===== src/rtl/doraemon_tally.sv =====
// doraemon_tally
// Counts per-id wins over a round of TOTAL results. It then scans the 32 bins
// for the id with the most wins and offers it as a report. When the report is
// taken, all counters are cleared for the next round.
//
// Parameter:
//   TOTAL        results accepted per round (1..8191)
// Optional feature:
//   TALLY_SLOT_CHECK_EN  when defined, an accepted result whose slot index
//                        in_data[7:5] is above 4 sets slot_err. When it is not
//                        defined, slot_err is tied to 0.
// Ports:
//   clk2         clock, rising edge
//   rst_n        asynchronous active-low reset
//   in_valid     result strobe, one result per high cycle
//   in_data      [7:5] slot index, [4:0] doraemon_id
//   rpt_ready    consumer accepts the report
//   rpt_valid    report available; held until accepted
//   rpt_id       winning id (0 while rpt_valid is low)
//   rpt_count    win count of rpt_id (0 while rpt_valid is low)
//   busy         high whenever the FSM is not in COLLECT
//   drop_err     sticky: a result arrived while busy
//   slot_err     sticky: a result carried a slot index above 4
//   dbg_state_o  current FSM state (0 COLLECT, 1 SCAN, 2 REPORT, 3 CLEAR)
//
// Handshake: a report transfers on a rising edge where rpt_valid && rpt_ready.
// rpt_valid never depends on rpt_ready, and the report fields stay stable
// until that transfer happens.
module doraemon_tally #(
    parameter int TOTAL = 5996
) (
    input  logic        clk2,
    input  logic        rst_n,
    input  logic        in_valid,
    input  logic [7:0]  in_data,
    input  logic        rpt_ready,
    output logic        rpt_valid,
    output logic [4:0]  rpt_id,
    output logic [12:0] rpt_count,
    output logic        busy,
    output logic        drop_err,
    output logic        slot_err,
    output logic [1:0]  dbg_state_o
);

    typedef enum logic [1:0] {
        COLLECT = 2'd0,
        SCAN    = 2'd1,
        REPORT  = 2'd2,
        CLEAR   = 2'd3
    } state_e;

    localparam logic [12:0] LAST    = 13'(TOTAL - 1);
    localparam logic [12:0] BIN_MAX = 13'h1FFF;

    state_e      state_q, state_d;
    logic [12:0] bins_q [32];
    logic [12:0] bins_d [32];
    logic [12:0] rx_cnt_q, rx_cnt_d;
    // Bit 5 marks the extra settle cycle after bin 31 has been compared.
    logic [5:0]  scan_idx_q, scan_idx_d;
    logic [4:0]  cand_id_q, cand_id_d;
    logic [12:0] cand_cnt_q, cand_cnt_d;
    logic        drop_err_q, drop_err_d;
    logic        slot_err_q, slot_err_d;

    logic        accept;
    logic [4:0]  bin_sel;
    logic [12:0] scan_bin;

    assign accept   = in_valid && (state_q == COLLECT);
    assign bin_sel  = in_data[4:0];
    assign scan_bin = bins_q[scan_idx_q[4:0]];

`ifndef TALLY_SLOT_CHECK_EN
    logic unused_slot;
    assign unused_slot = ^in_data[7:5];
`endif

    always_comb begin
        state_d    = state_q;
        bins_d     = bins_q;
        rx_cnt_d   = rx_cnt_q;
        scan_idx_d = scan_idx_q;
        cand_id_d  = cand_id_q;
        cand_cnt_d = cand_cnt_q;
        drop_err_d = drop_err_q;
        slot_err_d = slot_err_q;

        case (state_q)
            COLLECT: begin
                if (accept) begin
                    if (bins_q[bin_sel] != BIN_MAX) begin
                        bins_d[bin_sel] = bins_q[bin_sel] + 13'd1;
                    end
                    rx_cnt_d = rx_cnt_q + 13'd1;
                    if (rx_cnt_q == LAST) begin
                        state_d    = SCAN;
                        scan_idx_d = 6'd0;
                    end
                end
            end
            SCAN: begin
                // Indices 0..31 compare one bin each. Index 32 is a settle
                // cycle, so the report rises 33 edges after the last result.
                if (scan_idx_q[5]) begin
                    state_d = REPORT;
                end else begin
                    // Strictly greater: ties keep the lower id found earlier.
                    if (scan_bin > cand_cnt_q) begin
                        cand_id_d  = scan_idx_q[4:0];
                        cand_cnt_d = scan_bin;
                    end
                    scan_idx_d = scan_idx_q + 6'd1;
                end
            end
            REPORT: begin
                if (rpt_ready) begin
                    state_d = CLEAR;
                end
            end
            CLEAR: begin
                for (int i = 0; i < 32; i++) begin
                    bins_d[i] = 13'd0;
                end
                rx_cnt_d   = 13'd0;
                scan_idx_d = 6'd0;
                cand_id_d  = 5'd0;
                cand_cnt_d = 13'd0;
                state_d    = COLLECT;
            end
            default: state_d = COLLECT;
        endcase

        if (in_valid && (state_q != COLLECT)) begin
            drop_err_d = 1'b1;
        end

`ifdef TALLY_SLOT_CHECK_EN
        if (accept && (in_data[7:5] > 3'd4)) begin
            slot_err_d = 1'b1;
        end
`else
        slot_err_d = 1'b0;
`endif
    end

    always_ff @(posedge clk2 or negedge rst_n) begin
        if (!rst_n) begin
            state_q    <= COLLECT;
            for (int i = 0; i < 32; i++) begin
                bins_q[i] <= 13'd0;
            end
            rx_cnt_q   <= 13'd0;
            scan_idx_q <= 6'd0;
            cand_id_q  <= 5'd0;
            cand_cnt_q <= 13'd0;
            drop_err_q <= 1'b0;
            slot_err_q <= 1'b0;
        end else begin
            state_q    <= state_d;
            bins_q     <= bins_d;
            rx_cnt_q   <= rx_cnt_d;
            scan_idx_q <= scan_idx_d;
            cand_id_q  <= cand_id_d;
            cand_cnt_q <= cand_cnt_d;
            drop_err_q <= drop_err_d;
            slot_err_q <= slot_err_d;
        end
    end

    assign rpt_valid   = (state_q == REPORT);
    assign rpt_id      = rpt_valid ? cand_id_q  : 5'd0;
    assign rpt_count   = rpt_valid ? cand_cnt_q : 13'd0;
    assign busy        = (state_q != COLLECT);
    assign drop_err    = drop_err_q;
    assign slot_err    = slot_err_q;
    assign dbg_state_o = state_q;

endmodule


===== config.mk =====
export PLATFORM = asap7
export DESIGN_NAME = doraemon_tally
export DESIGN_NICKNAME = d
export VERILOG_FILES = /design/src/rtl/doraemon_tally.sv
export SDC_FILE = /design/constraint.sdc
export NUM_CORES = 1
export LEC_CHECK = 0
export ABC_AREA = 1
export BUFFER_PORTS_ARGS = -buffer_cell BUFx2_ASAP7_75t_R
export CAP_MARGIN = 20
export CORE_ASPECT_RATIO = 1.5
export CORE_MARGIN = 1
export CORE_UTILIZATION = 66
export CORNER = TC
export CTS_CLUSTER_SIZE = 40
export DETAILED_ROUTE_END_ITERATION = 10
export PLACE_DENSITY = 0.89
export SYNTH_ARGS = -nofsm -noshare
export SYNTH_HDL_FRONTEND = slang
export SYNTH_SLANG_ARGS = --single-unit

===== constraint.sdc =====
# times in ps, capacitances in fF
create_clock -name clk2 -period 699 [get_ports clk2]
set_input_delay 104.85 -clock clk2 [delete_from_list [all_inputs] [get_ports clk2]]
set_output_delay 104.85 -clock clk2 [all_outputs]
set_load 2 [all_outputs]

==> flow_summary.yaml, run 1 <==
setup_path:
  ff2ff_path_depth: 18
  slowest_stage: "DFFASRHQNx1"
  startpoint_type: "register"
  max_stage_delay_ps: 85
  endpoint_kind: "register"
  critPathTopFamily: "buffers and inverters"
  r2r-end: "cand_id_q[2]"
  crit_chain: "BUFx3, BUFx6f, AND2x2, NOR2x1, OAI21x1, AOI21x1, OAI21x1, AOI21x1, INVx1, NAND2x1, NOR2x1, NAND2x1, NOR2x1, INVx1, OAI21x1, INVx1, OAI21x1, AOI21x1"
  worstSetupPathType: "register to register"
  ff2ff_setup_slack_ps: 38
  worst_ep_arrival_time_ps: 734
  critPathRequiredTime_ps: 772
  crit_top_cell: "OAI21x1"
  crit_buf_inv: 5
  worstPathMaxFanout: 71
  rr_startpoint: "scan_idx_q[0]"
yosys:
  netlist_area_um2: 509.4
  synthDistinctLibCells: 33
  synth.area.top_cells: "DFFASRHQNx1, OAI21x1, AOI21x1"
  ys_top_cells_by_count: "OAI21x1, INVx1, DFFASRHQNx1, NAND2x1, NOR2x1"
  synthCells: 3985
  ys_seq_area_share_pct: 33.94
  syn_avg_cell_area_um2: 0.1278
  async_flop_share_pct: 100.0
  synth_most_common_cell: "OAI21x1"
  ys_ff_latch: 456
  ys.warnings.count: 1
  synthFlopType: "DFFASRHQNx1"
  synth_top_cell_area_share_pct: 33.94
  synth_top_area_cell: "DFFASRHQNx1"
floorplan:
  initial_core_util_pct: 66.71
  coreArea_um2: 763.6
  die_h_um: 36.03
  die_w_um: 24.68
  die-area_um2: 889.2
  row_count: 125
  io-pin-count: 36
place:
  gp_congestion: 0.6405
  placed_area_um2: 526.2
  portBuffers: 31
  dp_hpwl_um: 9332
timing:
  post-route-min-period_ps: 661.1
  finalCritPeriodShare_pct: 94.58
  finalClockSkew_ps: 13.24
  maxSlewHeadroom_pct: 10.55
  fin_tns_setup_ps: 0
  setup_viol: 0
  drv_slew: 0
  worstMarginPinSlew_ps: 286.3
  fmax_ghz: 1.513
  hold_viol: 0
  whs_ps: 10.14
  rsz0062_at_grt: "false"
clock_network:
  clock_latency_ps: 104
  postCtsSetupRepairBufs: 0
  root_buffer: "BUFx8"
  cts_hold_repair.buffers: 0
  cts_tree: "built"
  h-tree-depth: 1
  clk_path_buf_depth: 3
  clock-sinks: 456
  clkTransAtPathRegs_ps: 20
  cts_buffers: 24
  ctsResizeCount: 0
finish:
  antenna_cells: 0
  syn_to_final_growth_pct: 5.195
  n_fill_cell: 3678
  nets: 4300
  drive_gt1_share_pct: 9.129
  multi_input_area_um2: 282.6
  design_area_um2: 535.8
  seq_area_um2: 172.9
detailed_routing:
  first_pass_iters: 4
  drc: 0
  wl_m4_um: 2276
  routed-via-count: 38270
  dr_wl_m3_um: 7157
  avgViaCountPerCell: 8.401
  wire_per_inst_um: 2.897
  drt-m2-wl_um: 3042
  detail-route-antenna-nets: 0
  drt-total-wl_um: 13200
  drtIter0Drc: 734
run:
  maxCapViolations: 0
power:
  power_density_nw_per_um2: 5403
  p_leak_nw: 405.3
  max-vdd-ir-drop_mv: 4.654
global_routing:
  grt_max_degree: 116
  grt_pass1_vias: 33630
  grt_use_total_pct: 17.58
  grt_pass1_wl_um: 19390
  grt_overflow: 0
run_status:
  status: "complete, no violations"
min_path:
  hold_path.class: "input port to async pin"
## flip-flops by register name, summed over array words and instances, names as in the netlist
name	flops
bins_q	416
rx_cnt_q	13
drop_err	1
scan_idx_q	6
cand_id_q	5
dbg_state_o	2
cand_cnt_q	13
## per-layer routing
metal / share of wire, % / global-route usage [%]
M2: 23 / 34.84
M3: 54 / 40.02
M4: 17 / 4.413
M5: 5.4 / 6.041
M6: 0.023 / 0
M7: 0.076 / 0.1174
## stage by stage
stage,power (W),util [%],setup slack (ps),std cells
floorplan,0.002130,-,172.5,4440
global placement,0.002311,68.91,47.11,4512
detailed placement,0.002327,68.91,40.84,4512
CTS,0.002853,70.17,90.72,4555
global route,0.002955,70.17,33.76,4555
finish,0.002895,70.17,37.89,4555
## area by class of cell
| class | instances | area share, % |
|---|---|---|
| Inverter | 621 | 5.102 |
| Tap cell | 250 | 1.360 |
| Tie cell | 457 | 3.730 |
| Multi-Input combinational cell | 2574 | 52.74 |
| Clock buffer | 33 | 1.586 |
| Sequential cell | 456 | 32.26 |
| Timing Repair Buffer | 154 | 3.015 |
| Clock inverter | 10 | 0.2068 |
## cell families (layout without fill, tap and decap cells)
logic type             count (synthesis)  in the layout  synth area share [%]
buffers and inverters                953            818                 10.57
XOR/XNOR                              16             16                0.5038
AO/OA/AOI/OAI                       1701           1701                 39.46
AND/OR/NAND/NOR                      857            857                 15.52
other                                  2            457               0.01717
flip-flops                           456            456                 33.94
## power breakdown
group	switching [W]	internal [W]	total, W
clock	0.000281	0.000261	0.000542
sequential	0.0000344	0.000503	0.000537
combinational	0.00136	0.000457	0.00182
total	0.00167	0.00122	0.00290
## worst max path at each step
stage / cells after the start / to / startpoint
2_1_floorplan: 18 / bins_q[103] / in_data[1]
3_3_place_gp: 18 / bins_q[304] / in_data[4]
3_5_place_dp: 18 / bins_q[382] / in_data[1]
4_1_cts: 18 / cand_id_q[3] / scan_idx_q[0]
5_1_grt: 18 / cand_id_q[3] / scan_idx_q[0]
6_report: 18 / cand_id_q[2] / scan_idx_q[0]
## cells in the final DEF, fill, tap and decap left out, drive strengths merged, types with 8 or more instances in the layout
| cell | count |
|---|---|
| AND2 | 88 |
| AND3 | 83 |
| AND4 | 8 |
| AO21 | 17 |
| AO22 | 140 |
| AO32 | 8 |
| AOI21 | 260 |
| AOI22 | 67 |
| BUF | 187 |
| DFFASRHQN | 456 |
| INV | 630 |
| NAND2 | 340 |
| NAND3 | 43 |
| NOR2 | 284 |
| OA21 | 76 |
| OAI21 | 1125 |
| TIEHI | 456 |
| XOR2 | 16 |
(Power assumes the default switching activity.)
==> run 2, diff against run 1 <==
--- a/config.mk
+++ b/config.mk
@@ -10,11 +10,11 @@
 export CAP_MARGIN = 20
 export CORE_ASPECT_RATIO = 1.5
 export CORE_MARGIN = 1
-export CORE_UTILIZATION = 66
+export CORE_UTILIZATION = 64
 export CORNER = TC
 export CTS_CLUSTER_SIZE = 40
 export DETAILED_ROUTE_END_ITERATION = 10
-export PLACE_DENSITY = 0.89
+export PLACE_DENSITY = 0.87
 export SYNTH_ARGS = -nofsm -noshare
 export SYNTH_HDL_FRONTEND = slang
 export SYNTH_SLANG_ARGS = --single-unit
==> constraint.sdc (replaced) <==
# times in ps, capacitances in fF
create_clock -name clk2 -period 676 [get_ports clk2]
set_input_delay 101.4 -clock clk2 [delete_from_list [all_inputs] [get_ports clk2]]
set_output_delay 101.4 -clock clk2 [all_outputs]
set_load 2 [all_outputs]
==> flow_summary.yaml, run 2 (synthesis results as in run 1) <==
run_status:
  status: "complete, no violations"
setup_path:
  critPathRequiredTime_ps: 748
  max_stage_delay_ps: 90
  startpoint_type: "register"
  worstSetupPathType: "register to register"
  crit_chain: "BUFx10, BUFx6f, AOI21x1, OA21x2, OAI21x1, NAND2x1, NAND2x1, AOI21x1, INVx1, NAND2x1, NOR2x1, NAND2x1, NOR2x1, INVx1, OAI21x1, INVx1, OAI21x1, AOI21x1"
  slowest_stage: "DFFASRHQNx1"
  endpoint_kind: "register"
  worstPathMaxFanout: 48
  crit_buf_inv: 5
  worst_ep_arrival_time_ps: 722
  critPathTopFamily: "buffers and inverters"
  crit_top_cell: "NAND2x1"
finish:
  design_area_um2: 539.1
  nets: 4302
  largest_register: "bins_q"
  largest_reg_flops: 416
  layout_commonest_cell: "OAI21x1"
  antenna_cells: 0
  layout_common_cells: "OAI21x1, INVx1, DFFASRHQNx1, TIEHIx1, NAND2x1"
  finish.utilization_pct: 68.34
  drive_gt1_share_pct: 9.192
  syn_to_final_growth_pct: 5.828
  top_regs: "bins_q: 416 flops, cand_cnt_q: 13 flops, rx_cnt_q: 13 flops"
timing:
  rsz0062_at_grt: "false"
  worstMarginPinSlew_ps: 284.9
  finalCritPeriodShare_pct: 96.13
  drv_slew: 0
  finalClockSkew_ps: 14.11
  hold_viol: 0
  fmax_ghz: 1.539
  setup_viol: 0
  maxSlewHeadroom_pct: 10.96
  worst_slack_ps: 26.13
  fin_tns_setup_ps: 0
  post-route-min-period_ps: 649.9
detailed_routing:
  drt-total-wl_um: 13410
  first_pass_iters: 4
  drtIter0Drc: 790
  wire_per_inst_um: 2.939
  drc: 0
  avgViaCountPerCell: 8.372
  detail-route-antenna-nets: 0
  routed-via-count: 38190
place:
  portBuffers: 31
  placed_area_um2: 528.5
  gp_congestion: 0.6324
  dp_hpwl_um: 9461
  dp_slack_ps: 31.65
clock_network:
  clock_latency_ps: 103
  clk_path_buf_depth: 3
  root_buffer: "BUFx8"
  ctsResizeCount: 0
  postCtsSetupRepairBufs: 0
  cts_tree: "built"
  cts_hold_repair.buffers: 0
  clock-sinks: 456
  cts_buffers: 24
  clkTransAtPathRegs_ps: 22
  h-tree-depth: 1
power:
  max-vdd-ir-drop_mv: 4.361
  p_leak_nw: 412.4
  power_density_nw_per_um2: 5642
  clkPwrFrac_pct: 19.7
  p_switching_w: 0.001730
  sequentialPowerShare_pct: 18.5
  comb_power_share_pct: 61.9
  internal-power_w: 0.001311
  swShare_pct: 56.88
floorplan:
  coreArea_um2: 788.8
  row_count: 127
  io-pin-count: 36
  die_h_um: 36.55
  die_w_um: 25.03
  die-area_um2: 915.0
  initial_core_util_pct: 64.58
run:
  maxCapViolations: 0
min_path:
  hold_path.class: "input port to async pin"
global_routing:
  grt_pass1_vias: 33480
  grt_max_degree: 103
  grt_use_total_pct: 17.52
  grt_overflow: 0
  grt_pass1_wl_um: 19740
[run 2: metrics by stage]
step | power, W | cells | hold WS [ps]
3_3_place_gp | 0.002401 | 4518 | 62.63
3_5_place_dp | 0.002419 | 4518 | 63.48
5_1_grt | 0.003105 | 4562 | 6.853
2_1_floorplan | 0.002203 | 4440 | 59.53
6_report | 0.003042 | 4562 | 4.112
4_1_cts | 0.003001 | 4562 | 7.913
[run 2: power by group through the flow]
stage | logic [W] | clock network, W | registers, W
floorplan | 0.00164 | 0 | 0.000559
global placement | 0.00183 | 0 | 0.000574
detailed placement | 0.00184 | 0 | 0.000575
CTS | 0.00185 | 0.000592 | 0.000563
global route | 0.00193 | 0.000614 | 0.000564
finish | 0.00188 | 0.000598 | 0.000562
[run 2: path summary, 6_finish.rpt]
| kind | startpoint | endpoint | slack [ps] | cells after the start |
|---|---|---|---|---|
| setup / recovery | scan_idx_q[1] | cand_cnt_q[8] | 26 | 18 |
| hold / removal | rst_n | bins_q[302] | 4 | 1 |
| setup reg to reg | scan_idx_q[1] | cand_cnt_q[8] | 26 | 18 |
| hold reg to reg | rx_cnt_q[2] | rx_cnt_q[2] | 64 | 1 |
| max in group asynchronous | rst_n | bins_q[180] | 454 | 2 |
| min in group clk2 | rpt_ready | dbg_state_o[0] | 24 | 3 |
[run 2: layer usage]
layer  global-route usage (%)  routed length [um]  up-vias
M1                          -                   -    13260
M2                      36.76                3203    20850
M3                      39.59                7301     3790
M4                      3.743                2317      295
M5                      4.900                 582        4
M6                          0                   3        0
M7                          0                   0        -
[run 2: cell type report]
type | instances | area, um^2
sequential | 456 | 172.9
tap | 254 | 7.407
tie | 457 | 19.99
multi-input combinational | 2574 | 282.6
clock buffer | 40 | 9.973
timing repair buffer | 156 | 18.31
fill | 3878 | 249.7
clock inverter | 4 | 0.5832
inverter | 621 | 27.34
[run 2: worst register-to-register path, delay by kind of cell (launching register included)]
family	cells	stage delay [ps]
AND/OR/NAND/NOR	6	126
buffers and inverters	5	249
AO/OA/AOI/OAI	7	158
flip-flops	1	90
==> run 3, diff against run 2 <==
--- a/config.mk
+++ b/config.mk
@@ -10,11 +10,11 @@
 export CAP_MARGIN = 20
 export CORE_ASPECT_RATIO = 1.5
 export CORE_MARGIN = 1
-export CORE_UTILIZATION = 64
+export CORE_UTILIZATION = 58
 export CORNER = TC
 export CTS_CLUSTER_SIZE = 40
 export DETAILED_ROUTE_END_ITERATION = 10
-export PLACE_DENSITY = 0.87
+export PLACE_DENSITY = 0.83
 export SYNTH_ARGS = -nofsm -noshare
 export SYNTH_HDL_FRONTEND = slang
 export SYNTH_SLANG_ARGS = --single-unit
==> constraint.sdc (replaced) <==
# times in ps, capacitances in fF
create_clock -name clk2 -period 580 [get_ports clk2]
set_input_delay 87 -clock clk2 [delete_from_list [all_inputs] [get_ports clk2]]
set_output_delay 87 -clock clk2 [all_outputs]
set_load 2 [all_outputs]
==> flow_summary.yaml, run 3 (synthesis results as in run 1) <==
global_routing:
  grt_pass1_vias: 33850
  grt_overflow: 0
  grt_use_total_pct: 16.29
  grt_max_degree: 108
  grt_pass1_wl_um: 20100
detailed_routing:
  first_pass_iters: 4
  wire_per_inst_um: 2.912
  drtIter0Drc: 788
  detail-route-antenna-nets: 0
  drc: 0
  routed-via-count: 38490
  avgViaCountPerCell: 8.233
  drt-total-wl_um: 13610
power:
  max-vdd-ir-drop_mv: 5.679
  power_density_nw_per_um2: 6703
  p_leak_nw: 432.7
timing:
  hold_viol: 0
  fmax_ghz: 1.782
  drv_slew: 0
  finalCritPeriodShare_pct: 96.74
  whs_ps: 4.790
  rsz0062_at_grt: "false"
  fin_tns_setup_ps: 0
  worstMarginPinSlew_ps: 287.7
  post-route-min-period_ps: 561.1
  maxSlewHeadroom_pct: 10.09
  finalClockSkew_ps: 13.22
  setup_viol: 0
setup_path:
  worstSetupPathType: "register to register"
  crit_top_cell: "OAI21x1"
  critPathRequiredTime_ps: 657
  endpoint_kind: "register"
  slowest_stage: "DFFASRHQNx1"
  worstPathMaxFanout: 21
  startpoint_type: "register"
  worst_ep_arrival_time_ps: 638
  max_stage_delay_ps: 73
  crit_chain: "BUFx6f, BUFx6f, BUFx3, AND2x2, NOR2x1, OAI21x1, AOI21x1, OAI21x1, NAND2x1, XOR2x2, NOR2x1, NAND2x1, NOR2x1, OAI21x1, AOI21x1, BUFx6f, OAI21x1, NAND2x1"
floorplan:
  die-area_um2: 1003
  coreArea_um2: 873.3
  die_w_um: 26.20
  row_count: 134
  initial_core_util_pct: 58.33
  die_h_um: 38.30
  io-pin-count: 36
run:
  maxCapViolations: 0
clock_network:
  cts_tree: "built"
  clk_path_buf_depth: 3
  h-tree-depth: 1
  clock_latency_ps: 103
  cts_buffers: 24
  root_buffer: "BUFx8"
  ctsResizeCount: 0
  clkTransAtPathRegs_ps: 22
  clock-sinks: 456
finish:
  largest_register: "bins_q"
  antenna_cells: 0
  syn_to_final_growth_pct: 8.158
  largest_reg_flops: 416
  nets: 4402
  top_regs: "bins_q: 416 flops, cand_cnt_q: 13 flops, rx_cnt_q: 13 flops"
  layout_common_cells: "OAI21x1, INVx1, DFFASRHQNx1, TIEHIx1, NAND2x1"
  drive_gt1_share_pct: 11.23
  n_fill_cell: 4346
  layout_commonest_cell: "OAI21x1"
place:
  dp_hpwl_um: 10070
  portBuffers: 31
  gp_congestion: 0.6600
min_path:
  hold_path.class: "input port to async pin"
run_status:
  status: "complete, no violations"
## run 3: cell count changes in the layout (fill, tap and decap cells not counted), sizes merged
cell     previous run  this run
BUF               196       293
INV               624       627
CKINVDC             1         0
## run 3: worst max-delay path, delay by kind of cell (launching register included)
family,cells,cell delay (ps)
XOR/XNOR,1,34
AND/OR/NAND/NOR,7,146
buffers and inverters,4,147
AO/OA/AOI/OAI,6,115
flip-flops,1,73
## run 3: path summary, 6_finish.rpt
kind                               start              to  slack, ps  cells after the start
max                        scan_idx_q[0]   cand_cnt_q[5]         19                     18
min                                rst_n     bins_q[391]          5                      2
max reg2reg                scan_idx_q[0]   cand_cnt_q[5]         19                     18
min reg2reg                  rx_cnt_q[2]     rx_cnt_q[2]         63                      1
max in group asynchronous          rst_n      bins_q[65]        365                      3
min in group clk2              rpt_ready  dbg_state_o[0]         11                      3
## run 3: power by group
group | leakage (nW) | switching [W] | internal (W)
Clock | 15.6 | 0.000339 | 0.000355
Sequential | 64.5 | 0.0000374 | 0.000606
Combinational | 353 | 0.00168 | 0.000678
Total | 433 | 0.00205 | 0.00164
## run 3: layout make-up
class,instances,area (um^2),share of cell area [%]
Clock inverter,6,0.5249,0.09527
Sequential cell,456,172.9,31.38
Tap cell,268,7.815,1.418
Clock buffer,37,9.725,1.765
Multi-Input combinational cell,2574,282.6,51.30
Tie cell,457,19.99,3.628
Timing Repair Buffer,256,30.08,5.460
Inverter,621,27.34,4.962
## run 3: per-stage QoR
| step | setup slack, ps | utilization [%] | instance area (um^2) | power [W] | instances |
|---|---|---|---|---|---|
| after floorplan | 71.32 | - | 529.3 | 0.002567 | 4440 |
| after global placement | 6.810 | 61.85 | 540.1 | 0.002941 | 4627 |
| after detailed placement | 0.3609 | 61.85 | 540.1 | 0.002960 | 4627 |
| after CTS | 18.82 | 63.02 | 550.4 | 0.003636 | 4670 |
| after global routing | 5.412 | 63.09 | 550.9 | 0.003777 | 4675 |
| final | 18.92 | 63.09 | 550.9 | 0.003693 | 4675 |
## run 3: timing repair
| action | in CTS | in global routing |
|---|---|---|
| endpoints found under the setup margin | 0 | 18 |
| hold buffers | 0 | 1 |
| hold endpoints to repair | 0 | 8 |
| setup buffers | 0 | 4 |
## run 3: layer usage
| layer | track usage [%] | wire, um | vias up |
|---|---|---|---|
| M6 | 0 | 14 | 2 |
| M7 | 0.02745 | 2 | - |
| M4 | 4.312 | 2181 | 299 |
| M5 | 4.845 | 623 | 15 |
| M1 | - | - | 13460 |
| M2 | 33.18 | 3396 | 21300 |
| M3 | 36.68 | 7394 | 3423 |
